===== config.mk =====
export PLATFORM = asap7
export DESIGN_NAME = flash_arbiter
export DESIGN_NICKNAME = d
export VERILOG_FILES = /design/src/rtl/flash_arbiter.sv
export SDC_FILE = /design/constraint.sdc
export NUM_CORES = 1
export LEC_CHECK = 0
export BUFFER_PORTS_ARGS = -buffer_cell BUFx2_ASAP7_75t_R
export CORE_MARGIN = 1
export CORE_UTILIZATION = 50
export CORNER = BC
export DETAILED_ROUTE_END_ITERATION = 10
export PLACE_DENSITY = 0.79
export SLEW_MARGIN = 0
export SYNTH_ARGS = -nofsm -noshare
export SYNTH_HDL_FRONTEND = slang
export SYNTH_SLANG_ARGS = --single-unit

===== constraint.sdc =====
# times in ps, capacitances in fF
create_clock -name clk_i -period 234 [get_ports clk_i]
set_input_delay 23.4 -clock clk_i [delete_from_list [all_inputs] [get_ports clk_i]]
set_output_delay 23.4 -clock clk_i [all_outputs]
set_load 5 [all_outputs]

===== src/rtl/flash_arbiter.sv =====
// flash_arbiter: shares one SPI flash bus slave between two requesters with round-robin
// grant, rty back-off/re-issue, a per-attempt watchdog and enforced strobe release.
module flash_arbiter #(
   parameter int RETRY_DELAY    = 1000,
   parameter int MAX_RETRIES    = 15,
   parameter int TIMEOUT        = 65535,
   parameter int RELEASE_CYCLES = 16
) (
   input  logic        clk_i,
   input  logic        rst_i,
   input  logic [23:0] m0_adr_i,
   input  logic [31:0] m0_dat_i,
   input  logic        m0_we_i,
   input  logic        m0_stb_i,
   output logic [31:0] m0_dat_o,
   output logic        m0_ack_o,
   output logic        m0_err_o,
   input  logic [23:0] m1_adr_i,
   input  logic [31:0] m1_dat_i,
   input  logic        m1_we_i,
   input  logic        m1_stb_i,
   output logic [31:0] m1_dat_o,
   output logic        m1_ack_o,
   output logic        m1_err_o,
   output logic [23:0] f_adr_o,
   output logic [31:0] f_dat_o,
   output logic        f_we_o,
   output logic        f_stb_o,
   input  logic [31:0] f_dat_i,
   input  logic        f_ack_i,
   input  logic        f_rty_i,
   output logic        busy_o,
   output logic        grant_o
);

   localparam int RW = $clog2(MAX_RETRIES + 1);
   localparam int TW = $clog2(TIMEOUT + 1);
   localparam int BW = $clog2(RETRY_DELAY + 1);
   localparam int LW = $clog2(RELEASE_CYCLES + 1);
   localparam logic [RW-1:0] RETRY_LAST = RW'(MAX_RETRIES);
   localparam logic [TW-1:0] TO_LAST    = TW'(TIMEOUT - 1);
   localparam logic [BW-1:0] BO_LAST    = BW'(RETRY_DELAY - 1);
   localparam logic [LW-1:0] REL_LAST   = LW'(RELEASE_CYCLES - 1);

   typedef enum logic [2:0] {S_IDLE, S_ISSUE, S_WAIT, S_BACKOFF, S_RELEASE} state_t;

   state_t        state, state_nxt;
   logic [23:0]   adr_q;
   logic [31:0]   dat_q;
   logic          we_q;
   logic          last_grant;
   logic          mask_first;
   logic [RW-1:0] retry_cnt;
   logic [TW-1:0] timeout_cnt;
   logic [BW-1:0] backoff_cnt;
   logic [LW-1:0] rel_cnt;
   logic          req0, req1;
   logic          grant_req, grant_sel;
   logic          done_ack, done_err, do_retry;

   // The bus only ever sees the latched request; strobe is high exactly in WAIT.
   assign f_adr_o = adr_q;
   assign f_dat_o = dat_q;
   assign f_we_o  = we_q;
   assign f_stb_o = (state == S_WAIT);
   assign busy_o  = (state != S_IDLE);

   always_comb begin
      state_nxt = state;
      grant_req = 1'b0;
      grant_sel = 1'b0;
      done_ack  = 1'b0;
      done_err  = 1'b0;
      do_retry  = 1'b0;
      // The port just served may still hold stb for one cycle after its ack/err.
      req0 = m0_stb_i && !(mask_first && !last_grant);
      req1 = m1_stb_i && !(mask_first && last_grant);
      case (state)
         S_IDLE: begin
            if (req0 || req1) begin
               grant_req = 1'b1;
               grant_sel = (req0 && req1) ? ~last_grant : req1;
               state_nxt = S_ISSUE;
            end
         end
         S_ISSUE: state_nxt = S_WAIT;
         S_WAIT: begin
            if (f_ack_i) begin
               done_ack  = 1'b1;
               state_nxt = S_RELEASE;
            end else if (f_rty_i) begin
               if (retry_cnt == RETRY_LAST) begin
                  done_err  = 1'b1;
                  state_nxt = S_RELEASE;
               end else begin
                  do_retry  = 1'b1;
                  state_nxt = S_BACKOFF;
               end
            end else if (timeout_cnt == TO_LAST) begin
               done_err  = 1'b1;
               state_nxt = S_RELEASE;
            end
         end
         S_BACKOFF: if (backoff_cnt == BO_LAST) state_nxt = S_ISSUE;
         S_RELEASE: if (rel_cnt == REL_LAST) state_nxt = S_IDLE;
         default:   state_nxt = S_IDLE;
      endcase
   end

   always_ff @(posedge clk_i) begin
      if (rst_i) begin
         state       <= S_IDLE;
         adr_q       <= '0;
         dat_q       <= '0;
         we_q        <= 1'b0;
         last_grant  <= 1'b1;
         grant_o     <= 1'b0;
         mask_first  <= 1'b0;
         retry_cnt   <= '0;
         timeout_cnt <= '0;
         backoff_cnt <= '0;
         rel_cnt     <= '0;
         m0_dat_o    <= '0;
         m0_ack_o    <= 1'b0;
         m0_err_o    <= 1'b0;
         m1_dat_o    <= '0;
         m1_ack_o    <= 1'b0;
         m1_err_o    <= 1'b0;
      end else begin
         state      <= state_nxt;
         mask_first <= (state == S_RELEASE) && (state_nxt == S_IDLE);

         if (grant_req) begin
            adr_q      <= grant_sel ? m1_adr_i : m0_adr_i;
            dat_q      <= grant_sel ? m1_dat_i : m0_dat_i;
            we_q       <= grant_sel ? m1_we_i  : m0_we_i;
            last_grant <= grant_sel;
            grant_o    <= grant_sel;
            retry_cnt  <= '0;
         end else if (do_retry) begin
            retry_cnt <= retry_cnt + RW'(1);
         end

         if (state == S_ISSUE)
            timeout_cnt <= '0;
         else if (state == S_WAIT && timeout_cnt != TO_LAST)
            timeout_cnt <= timeout_cnt + TW'(1);

         if (state != S_BACKOFF)
            backoff_cnt <= '0;
         else if (backoff_cnt != BO_LAST)
            backoff_cnt <= backoff_cnt + BW'(1);

         if (state != S_RELEASE)
            rel_cnt <= '0;
         else if (rel_cnt != REL_LAST)
            rel_cnt <= rel_cnt + LW'(1);

         // Completion pulses go to the granted port only and last one cycle.
         m0_ack_o <= done_ack && !grant_o;
         m1_ack_o <= done_ack && grant_o;
         m0_err_o <= done_err && !grant_o;
         m1_err_o <= done_err && grant_o;
         if (done_ack && !grant_o) m0_dat_o <= f_dat_i;
         if (done_ack && grant_o)  m1_dat_o <= f_dat_i;
      end
   end

endmodule


## Yosys cells after proc, flatten, opt, wreduce, memory -nomap -nowiden

Cells that the tools add are included.

- RAM bits: 0
- Memories kept: 0
- Register bits after elaboration: 166
- Bits of input ports: 152
- Output and inout port bits: 128
- ROM bits: 0
- Latch bits: 0

- Reduce and logical (&&, ||, !) cells: 23
- $lt $le $gt $ge: 0
- Bitwise logic cells: 1
- Div/mod/pow operators: 0
- Shift operators: 0
- Muxes and demuxes: 27
- Multipliers: 0
- Equality and inequality tests: 13
- Add/sub/neg operators: 4

Operator list:

| cell | number |
|---|---|
| $mux W32 | 1 |
| $mux W24 | 1 |
| $mux W3 | 7 |
| $mux W1 | 17 |
| $add A16 B1 Y16 const B | 1 |
| $eq A16 B16 Y1 const B | 1 |
| $ne A16 B16 Y1 const B | 1 |
| $pmux W3 S5 | 1 |
| $logic_and A1 B1 Y1 | 11 |
| $add A10 B1 Y10 const B | 1 |
| $eq A10 B10 Y1 const B | 1 |
| $ne A10 B10 Y1 const B | 1 |
| $reduce_or A2 Y1 | 4 |
| $eq A3 B2 Y1 const B | 2 |
| $logic_not A3 Y1 | 2 |
| $add A5 B1 Y5 const B | 1 |
| $eq A5 B4 Y1 const B | 1 |
| $ne A5 B4 Y1 const B | 1 |
| $add A4 B1 Y4 const B | 1 |
| $eq A4 B4 Y1 const B | 1 |
| $logic_not A1 Y1 | 4 |
| $eq A3 B1 Y1 const B | 1 |
| $eq A3 B3 Y1 const B | 1 |
| $ne A3 B2 Y1 const B | 1 |
| 4 further kinds | 4 |

## Logic depth before layout (Yosys ltp)

Gate-level depths: netlist (run 1).

- Depth after elaboration: 9
- Gate-level depth with buffers: 7
- Mapped depth without buffers: 6

## Worst setup path after synthesis (run 1)

No wires, ideal clock.

- Path kind: register to register
- From: register timeout_cnt[4]
- To: register timeout_cnt[13]
- Arrival time: 188.6 ps
- Slack: 30.2 ps
- Period minus slack after synthesis: 203.8 ps
- Data required time: 218.8 ps
- Buffers on the path: 1
- Stages on the path, launching flop included: 7
- Library setup time: 15.2 ps
- Cells stage by stage: DFFHQNx1 > OR5x1 > OR5x1 > OR2x2 > BUFx6f > OAI21x1 > AND3x2

- Cells in the longest elaborated chain, start to end: 2
- Elaborated cells on any way between the ends: 3
- Classes of those cells: add/sub: 1; eq/ne: 1; reduce/logical: 1

Ends and longest elaborated chain:

| what | RTL line | source |
|---|---|---|
| start: declaration | 54 | `logic [TW-1:0] timeout_cnt;` |
| start signal: assignment | 147 | `timeout_cnt <= timeout_cnt + TW'(1);` |
| branches (longest 2 deep; another with $add A16 B1 Y16) | -- |  |

Parallel ways; which one is timed is not known.
A chain may end at the register's enable or synchronous reset.

## Final worst setup path (run 1)

- From: register state[2]
- To: output port busy_o

- Cells in the longest elaborated chain, start to end: 1

Ends and longest elaborated chain:

| what | RTL line | source |
|---|---|---|
| start: declaration | 47 | `state_t state, state_nxt;` |
| start signal: assignment | 130 | `state <= state_nxt;` |
| $reduce_bool A3 Y1 | 66 | `assign busy_o = (state != S_IDLE);` |
| end: declaration | 32 | `output logic busy_o,` |

Every way passes these cells.

==> results.json, run 1 <==
{
  "syn_area_um2": 110,
  "cp.arrival_ps": 207,
  "pin_count": 280,
  "setup_viol": 0,
  "powerDensity_nw_per_um2": 21300,
  "critical_path.max_fanout": 46,
  "grt_pass1_vias": 9503,
  "synth-seq-area-share_pct": 44.0,
  "ys_warn_count": 1,
  "rows": 54,
  "ys.flop_type": "DFFHQNx1",
  "numPlacedInstances": 1226,
  "coreArea_um2": 216,
  "synth_common_cells": "166 x DFFHQNx1, 144 x INVx1, 123 x OA21x2",
  "tns_ps": 0,
  "viasPerCell": 6.77,
  "path_class": "reg -> out",
  "htreeDepth": 4,
  "vias": 9966,
  "start_util_pct": 50.9,
  "hold_path_end": "m1_err_o",
  "grt-ovfl-total": 0,
  "tightest_slew_ps": 98.3,
  "cp_top_family": "buffers and inverters",
  "cts.sinks": 166,
  "startpoint_type": "flip-flop",
  "power_uw": 3290,
  "cts_buffers": 17,
  "r2r_start": "state[2]",
  "cts_tree": "built",
  "rsz0062_at_grt": "no",
  "ir_worst_vdd_mv": 7.79,
  "multi_input_area_um2": 50.3,
  "synth-async-reset-ratio_pct": 0,
  "max_freq_mhz": 4340,
  "synth.most_common_cell": "DFFHQNx1",
  "synth.distinct_cells": 30,
  "fin_worst_skew_ps": 3.92,
  "grt_max_degree": 60,
  "synth_nets": 1032,
  "ys_seq_elements": 166,
  "portBuffers": 279,
  "drive_above_1_share_pct": 57.3,
  "antenna_cells": 0,
  "area_growth_pct": 40.3,
  "reg2reg_depth": 7,
  "synth_top_cell_area_share_pct": 44.0,
  "dp_hpwl_um": 1870,
  "end_kind": "output pin",
  "wire_per_inst_um": 1.91,
  "antenna_left": 0,
  "cp_slowest_cell": "DFFHQNx1",
  "insertion_delay_ps": 63,
  "fp.dieW_um": 16.8,
  "drt-m2-wl_um": 960,
  "drtIter0Drc": 282,
  "syn_avg_cell_area_um2": 0.125,
  "holdPathStages": 4,
  "hold_viol": 0,
  "design.die.area_um2": 283,
  "maxCapViolCount": 0,
  "wl_m4_um": 308,
  "holdCritStartpoint": "rst_i",
  "rr_endpoint": "f_dat_o[17]",
  "route.m3.wl_um": 1370,
  "r2r_slack_ps": 9,
  "syn_inst": 880,
  "ys_top_cells_by_area": "DFFHQNx1 44%, OA21x2 11%, OA211x2 7.4%, NAND2x1 6.4%, INVx1 5.7%",
  "drc_errors": 0,
  "root_buffer": "BUFx4",
  "leakage_uw": 0.0960,
  "report.final.slew_viol_count": 0,
  "clk_path_buf_depth": 2,
  "post-route-period-util_pct": 98.5,
  "fillers": 1026,
  "first_pass_iters": 4,
  "stdcell_count": 1473,
  "hold_path.class": "in -> reg",
  "totalWireLength_um": 2810,
  "layout_min_cycle_time_ps": 230,
  "status": "complete, no violations",
  "place_congestion": 0.576,
  "path_cells": "AND3x4, BUFx10, INVx1, BUFx3",
  "synth_largest_area_cell": "DFFHQNx1",
  "register_area_um2": 48.4,
  "critPathBufInv": 3,
  "die_h_um": 16.8,
  "critPathMaxStageDelay_ps": 47,
  "slew_headroom_pct": 69.3,
  "grt_pass1_wl_um": 4460,
  "nets": 1504,
  "cts.clk_slew.worst_paths_ps": 14,
  "grt_usage_pct": 11.9,
  "critPathRequiredTime_ps": 211
}
[worst max path at each step]
| stage | depth (start not counted) | slack, ps | startpoint | endpoint |
|---|---|---|---|---|
| after global placement | 5 | 25 | timeout_cnt[2] | timeout_cnt[13] |
| after global routing | 4 | 0.1 | state[2] | busy_o |
| after CTS | 5 | 0.4 | state[2] | f_stb_o |
| after floorplan | 6 | 30 | timeout_cnt[4] | timeout_cnt[13] |
| final | 4 | 4 | state[2] | busy_o |
| after detailed placement | 5 | 23 | timeout_cnt[2] | timeout_cnt[13] |
[state kept, by name (all words and copies together) (netlist names), 3 cells and up]
name,count
f_dat_o,32
m0_dat_o,32
m1_dat_o,32
f_adr_o,24
timeout_cnt,16
backoff_cnt,10
rel_cnt,5
retry_cnt,4
state,3
[cells in the final DEF (no fill, tap or decap), types with 17 or more instances in the layout]
cell / n
BUFx2: 492
DFFHQNx1: 166
INVx1: 141
OA21x2: 123
NAND2x1: 80
OA211x2: 70
AO21x1: 61
AND4x1: 58
AND3x1: 22
BUFx3: 22
OR3x1: 18
BUFx10: 17
[where the power goes]
group	total, uW	internal [uW]	switching (uW)
registers	1240	1210	36.2
logic	936	453	483
clock network	1110	620	489
[cell type report]
class                      count  share of cell area, %
sequential                   166                   31.4
inverter                     144                   4.11
tap                          108                   2.04
timing repair buffer         520                   25.1
multi-input combinational    503                   32.6
clock inverter                12                   1.71
clock buffer                  20                   3.03
[through the flow]
step / setup WS, ps / util (%) / hold slack (ps) / instance area, um2
after floorplan: 30.2 / - / 22.9 / 110
after global placement: 25.3 / 60.7 / 40.1 / 131
after detailed placement: 23.1 / 60.7 / 39.8 / 131
after CTS: 0.382 / 71.3 / 0.507 / 154
after global routing: 0.119 / 71.5 / 0.447 / 154
final: 3.52 / 71.5 / 2.08 / 154
[logic make-up (layout without fill, tap and decap cells)]
kind of cell    after synthesis  after routing  synth area share, %
xor+xnor                      6              6                0.876
buf+inv                     211            696                 10.3
compound gates              270            270                 25.5
simple gates                227            227                 19.3
flops                       166            166                 44.0
[per-layer routing]
metal	global-route usage [%]	vias up	share of wire [%]
M7	0	-	0
M6	0	0	0
M5	4.94	0	6.2
M4	4.02	197	11
M3	24.1	714	49
M2	25.3	5133	34
M1	-	3922	-
[worst min-delay path: stages]
cell and delay [ps]:
BUFx2 10, BUFx2 18, NOR2x1 10, AND3x1 13
[repair_timing]
action                                  CTS  global route
gates resized for setup                   1             6
pin swaps                                 0             2
hold buffers                            213             2
setup buffers                             0             1
endpoints found under the hold margin   131             1
endpoints found under the setup margin    2             2
No activity file was read; power rests on OpenSTA's default activity.
==> run 2, diff against run 1 <==
--- a/config.mk
+++ b/config.mk
@@ -10,6 +10,7 @@
 export CORE_UTILIZATION = 50
 export CORNER = BC
 export DETAILED_ROUTE_END_ITERATION = 10
+export GPL_TIMING_DRIVEN = 0
 export PLACE_DENSITY = 0.79
 export SLEW_MARGIN = 0
 export SYNTH_ARGS = -nofsm -noshare
==> constraint.sdc (replaced) <==
# times in ps, capacitances in fF
create_clock -name clk_i -period 270 [get_ports clk_i]
set_input_delay 27 -clock clk_i [delete_from_list [all_inputs] [get_ports clk_i]]
set_output_delay 27 -clock clk_i [all_outputs]
set_load 5 [all_outputs]
==> results.json, run 2 (synthesis results as in run 1) <==
{
  "tightest_slew_ps": 53.7,
  "first_pass_iters": 4,
  "wire_per_inst_um": 1.97,
  "critical_path.max_fanout": 10,
  "grt_pass1_vias": 9595,
  "cts.clk_slew.worst_paths_ps": 14,
  "rsz0062_at_grt": "no",
  "fin_worst_skew_ps": 4.40,
  "drive_above_1_share_pct": 57.3,
  "cts.sinks": 166,
  "coreArea_um2": 216,
  "tns_ps": 0,
  "fp.dieW_um": 16.8,
  "viasPerCell": 6.71,
  "postCtsResizedCells": 0,
  "powerDensity_nw_per_um2": 18200,
  "grt_usage_pct": 12.4,
  "setup_viol": 0,
  "cts_hold_buffers": 184,
  "dp_hpwl_um": 2070,
  "root_buffer": "BUFx4",
  "drtIter0Drc": 183,
  "multi_input_area_um2": 50.1,
  "end_kind": "output pin",
  "status": "complete, no violations",
  "cts_buffers": 17,
  "post-route-period-util_pct": 90.2,
  "die_h_um": 16.8,
  "fillers": 1058,
  "pin_count": 280,
  "maxCapViolCount": 0,
  "final_cell_mix": "527 x BUFx2, 166 x DFFHQNx1, 144 x INVx1",
  "design.die.area_um2": 283,
  "slew_headroom_pct": 83.2,
  "hold_path.class": "in -> reg",
  "final_common_cell": "BUFx2",
  "grt-ovfl-total": 0,
  "cts_tree": "built",
  "portBuffers": 277,
  "drc_errors": 0,
  "clk_path_buf_depth": 2,
  "register_area_um2": 48.4,
  "cp.arrival_ps": 217,
  "post_cts.repair.setup_buffers": 0,
  "totalWireLength_um": 2940,
  "hold_viol": 0,
  "rows": 54,
  "startpoint_type": "flip-flop",
  "insertion_delay_ps": 63,
  "layout_min_cycle_time_ps": 244,
  "critPathRequiredTime_ps": 243,
  "vias": 9979,
  "place_congestion": 0.587,
  "leakage_uw": 0.0953,
  "antenna_left": 0,
  "area_growth_pct": 40.3,
  "nets": 1519,
  "htreeDepth": 4,
  "start_util_pct": 50.9,
  "grt_pass1_wl_um": 4560,
  "grt_max_degree": 18,
  "stdcell_area_um2": 154,
  "place_area_um2": 133,
  "report.final.slew_viol_count": 0,
  "path_class": "reg -> out",
  "holdWs_ps": 1.12,
  "max_freq_mhz": 4110,
  "antenna_cells": 0,
  "ir_worst_vdd_mv": 6.07
}
==> run 2: final cells by class <==
| cell class | instances | area share [%] |
|---|---|---|
| multi-input cells | 503 | 32.5 |
| flip-flops and latches | 166 | 31.4 |
| repair buffers | 468 | 22.1 |
| inverters | 144 | 4.09 |
| plain buffers | 67 | 3.28 |
| clock buffers | 19 | 2.75 |
| well taps | 108 | 2.04 |
| clock inverters | 13 | 1.78 |
==> run 2: worst paths after layout <==
check	from	to	slack, ps	cells after the start
worst max register to register	state[1]	f_dat_o[6]	43	7
worst min-delay path	m1_adr_i[5]	f_adr_o[5]	1	4
worst min register to register	retry_cnt[3]	retry_cnt[3]	41	1
worst max-delay path	state[1]	busy_o	26	4
==> run 2: where the power goes <==
group	internal (uW)	switching, uW	total (uW)
Sequential	1050	31.5	1080
Clock	491	427	918
Combinational	386	424	810
Total	1920	882	2810
==> run 2: through the flow <==
stage / power (uW) / util, % / cells / setup slack, ps
floorplan: 1640 / - / 880 / 66.2
global placement: 1820 / 61.8 / 1265 / 50.6
detailed placement: 1830 / 61.8 / 1265 / 49.4
CTS: 2800 / 71.2 / 1481 / 24.5
global route: 2870 / 71.5 / 1488 / 17.6
finish: 2810 / 71.5 / 1488 / 26.5
==> run 2: per-layer routing <==
layer / global-route usage (%) / wire [um] / up-vias
M1: - / - / 3952
M2: 26.3 / 1020 / 5082
M3: 24.4 / 1370 / 747
M4: 4.31 / 352 / 196
M5: 5.52 / 189 / 2
M6: 0 / 0 / 0
M7: 0 / 0 / -
==> run 2: critical path, cell delays in order (launching register included) <==
cell and delay, ps:
DFFHQNx1 52, AND3x1 38, BUFx2 30, INVx1 9, BUFx2 20
==> run 3, diff against run 2 <==
--- a/config.mk
+++ b/config.mk
@@ -6,11 +6,12 @@
 export NUM_CORES = 1
 export LEC_CHECK = 0
 export BUFFER_PORTS_ARGS = -buffer_cell BUFx2_ASAP7_75t_R
-export CORE_MARGIN = 1
+export CORE_ASPECT_RATIO = 0.8
 export CORE_UTILIZATION = 50
 export CORNER = BC
 export DETAILED_ROUTE_END_ITERATION = 10
 export GPL_TIMING_DRIVEN = 0
+export MAX_ROUTING_LAYER = M5
 export PLACE_DENSITY = 0.79
 export SLEW_MARGIN = 0
 export SYNTH_ARGS = -nofsm -noshare
==> results.json, run 3 (synthesis results as in run 1) <==
{
  "grt_pass1_wl_um": 4440,
  "design.die.area_um2": 283,
  "power_uw": 2710,
  "post-route-util_pct": 70.8,
  "leakage_uw": 0.0940,
  "first_pass_iters": 3,
  "maxCapViolCount": 0,
  "end_kind": "output pin",
  "rsz0062_at_grt": "no",
  "path_cells": "AND3x1, BUFx2, INVx1, BUFx2",
  "antenna_left": 0,
  "dp_hpwl_um": 2090,
  "nets": 1505,
  "r2r_start": "state[1]",
  "final_common_cell": "BUFx2",
  "drive_above_1_share_pct": 56.9,
  "cp.arrival_ps": 213,
  "path_class": "reg -> out",
  "tns_ps": 0,
  "clk_path_buf_depth": 2,
  "r2r_slack_ps": 46,
  "critPathMaxStageDelay_ps": 51,
  "cts.sinks": 166,
  "start_util_pct": 51.3,
  "hold_path.class": "in -> reg",
  "grt-ovfl-total": 0,
  "viasPerCell": 6.84,
  "route.m3.wl_um": 1380,
  "fillers": 1068,
  "hold_path_end": "f_dat_o[0]",
  "cts_buffers": 17,
  "vias": 9996,
  "insertion_delay_ps": 62,
  "grt_pass1_vias": 9165,
  "holdCritStartpoint": "m1_dat_i[0]",
  "startpoint_type": "flip-flop",
  "powerDensity_nw_per_um2": 17900,
  "coreArea_um2": 214,
  "fin_worst_skew_ps": 3.93,
  "cts.clk_slew.worst_paths_ps": 14,
  "max_freq_mhz": 4160,
  "critical_path.max_fanout": 10,
  "holdPathStages": 4,
  "drt-m2-wl_um": 1100,
  "slew_headroom_pct": 83.8,
  "rows": 48,
  "drc_errors": 0,
  "wire_per_inst_um": 2.02,
  "pin_count": 280,
  "stdcell_count": 1462,
  "grt_usage_pct": 15.9,
  "report.final.slew_viol_count": 0,
  "hold_viol": 0,
  "post_cts.repair.setup_buffers": 0,
  "root_buffer": "BUFx4",
  "place_congestion": 0.656,
  "reg2reg_depth": 7,
  "tightest_slew_ps": 52.0,
  "layout_min_cycle_time_ps": 240,
  "cp_slowest_cell": "DFFHQNx1",
  "postCtsResizedCells": 0,
  "area_growth_pct": 38.1,
  "numPlacedInstances": 1253,
  "rr_endpoint": "f_dat_o[2]",
  "portBuffers": 277,
  "cts_tree": "built",
  "drtIter0Drc": 226,
  "totalWireLength_um": 2960,
  "die_h_um": 15.3,
  "htreeDepth": 4,
  "ir_worst_vdd_mv": 10.8,
  "wl_m4_um": 334,
  "grt_max_degree": 17,
  "final_cell_mix": "513 x BUFx2, 166 x DFFHQNx1, 144 x INVx1",
  "antenna_cells": 0,
  "fp.dieW_um": 18.6,
  "cp_common_cell": "BUFx2",
  "holdWs_ps": 2.52,
  "status": "complete, no violations",
  "post-route-period-util_pct": 89.1,
  "critPathRequiredTime_ps": 243,
  "setup_viol": 0
}
-- run 3: cell count changes in the layout (fill, tap and decap cells not counted), sizes merged --
cell and delta:
CKINVDC -2, BUF -14, INV +2
-- run 3: cell type report --
class / count / area, um2 / area share, %
plain buffers: 67 / 5.06 / 3.33
repair buffers: 454 / 33.1 / 21.8
flip-flops and latches: 166 / 48.4 / 31.9
multi-input cells: 503 / 50.1 / 33.0
well taps: 96 / 2.80 / 1.85
clock buffers: 19 / 3.72 / 2.45
inverters: 144 / 6.30 / 4.15
clock inverters: 13 / 2.22 / 1.46
-- run 3: routing by layer --
layer / vias to the layer above / part of all wire, % / GRT usage (%)
M7: - / 0 / -
M3: 730 / 47 / 23.6
M2: 5146 / 37 / 27.5
M6: 0 / 0 / -
M5: 0 / 5.1 / 4.54
M4: 196 / 11 / 4.29
M1: 3924 / - / -
-- run 3: what timing repair did --
action	4_1_cts	5_1_grt
hold buffers	150	27
endpoints found under the setup margin	0	0
hold endpoints to repair	130	27
-- run 3: power by group --
| group | internal (uW) | switching [uW] |
|---|---|---|
| Sequential | 1050 | 31.3 |
| Clock | 422 | 413 |
| Combinational | 374 | 421 |
| Total | 1840 | 865 |
-- run 3: through the flow --
step                setup WS, ps  instance area [um2]
floorplan                   66.2                  110
global placement            52.3                  133
detailed placement          51.5                  133
CTS                         27.7                  150
global route                21.2                  152
finish                      29.6                  152
-- run 3: worst max path at each step --
| stage | slack [ps] | to | start |
|---|---|---|---|
| 2_1_floorplan | 66 | timeout_cnt[13] | timeout_cnt[4] |
| 3_3_place_gp | 52 | m0_dat_o[9] | state[0] |
| 3_5_place_dp | 51 | m0_dat_o[10] | state[0] |
| 4_1_cts | 28 | busy_o | state[1] |
| 5_1_grt | 21 | busy_o | state[1] |
| 6_report | 30 | busy_o | state[1] |
-- run 3: worst max-delay path, delay by kind of cell (launching register included) --
family        cells  cell delay [ps]
buf+inv           3               61
flops             1               51
simple gates      1               36
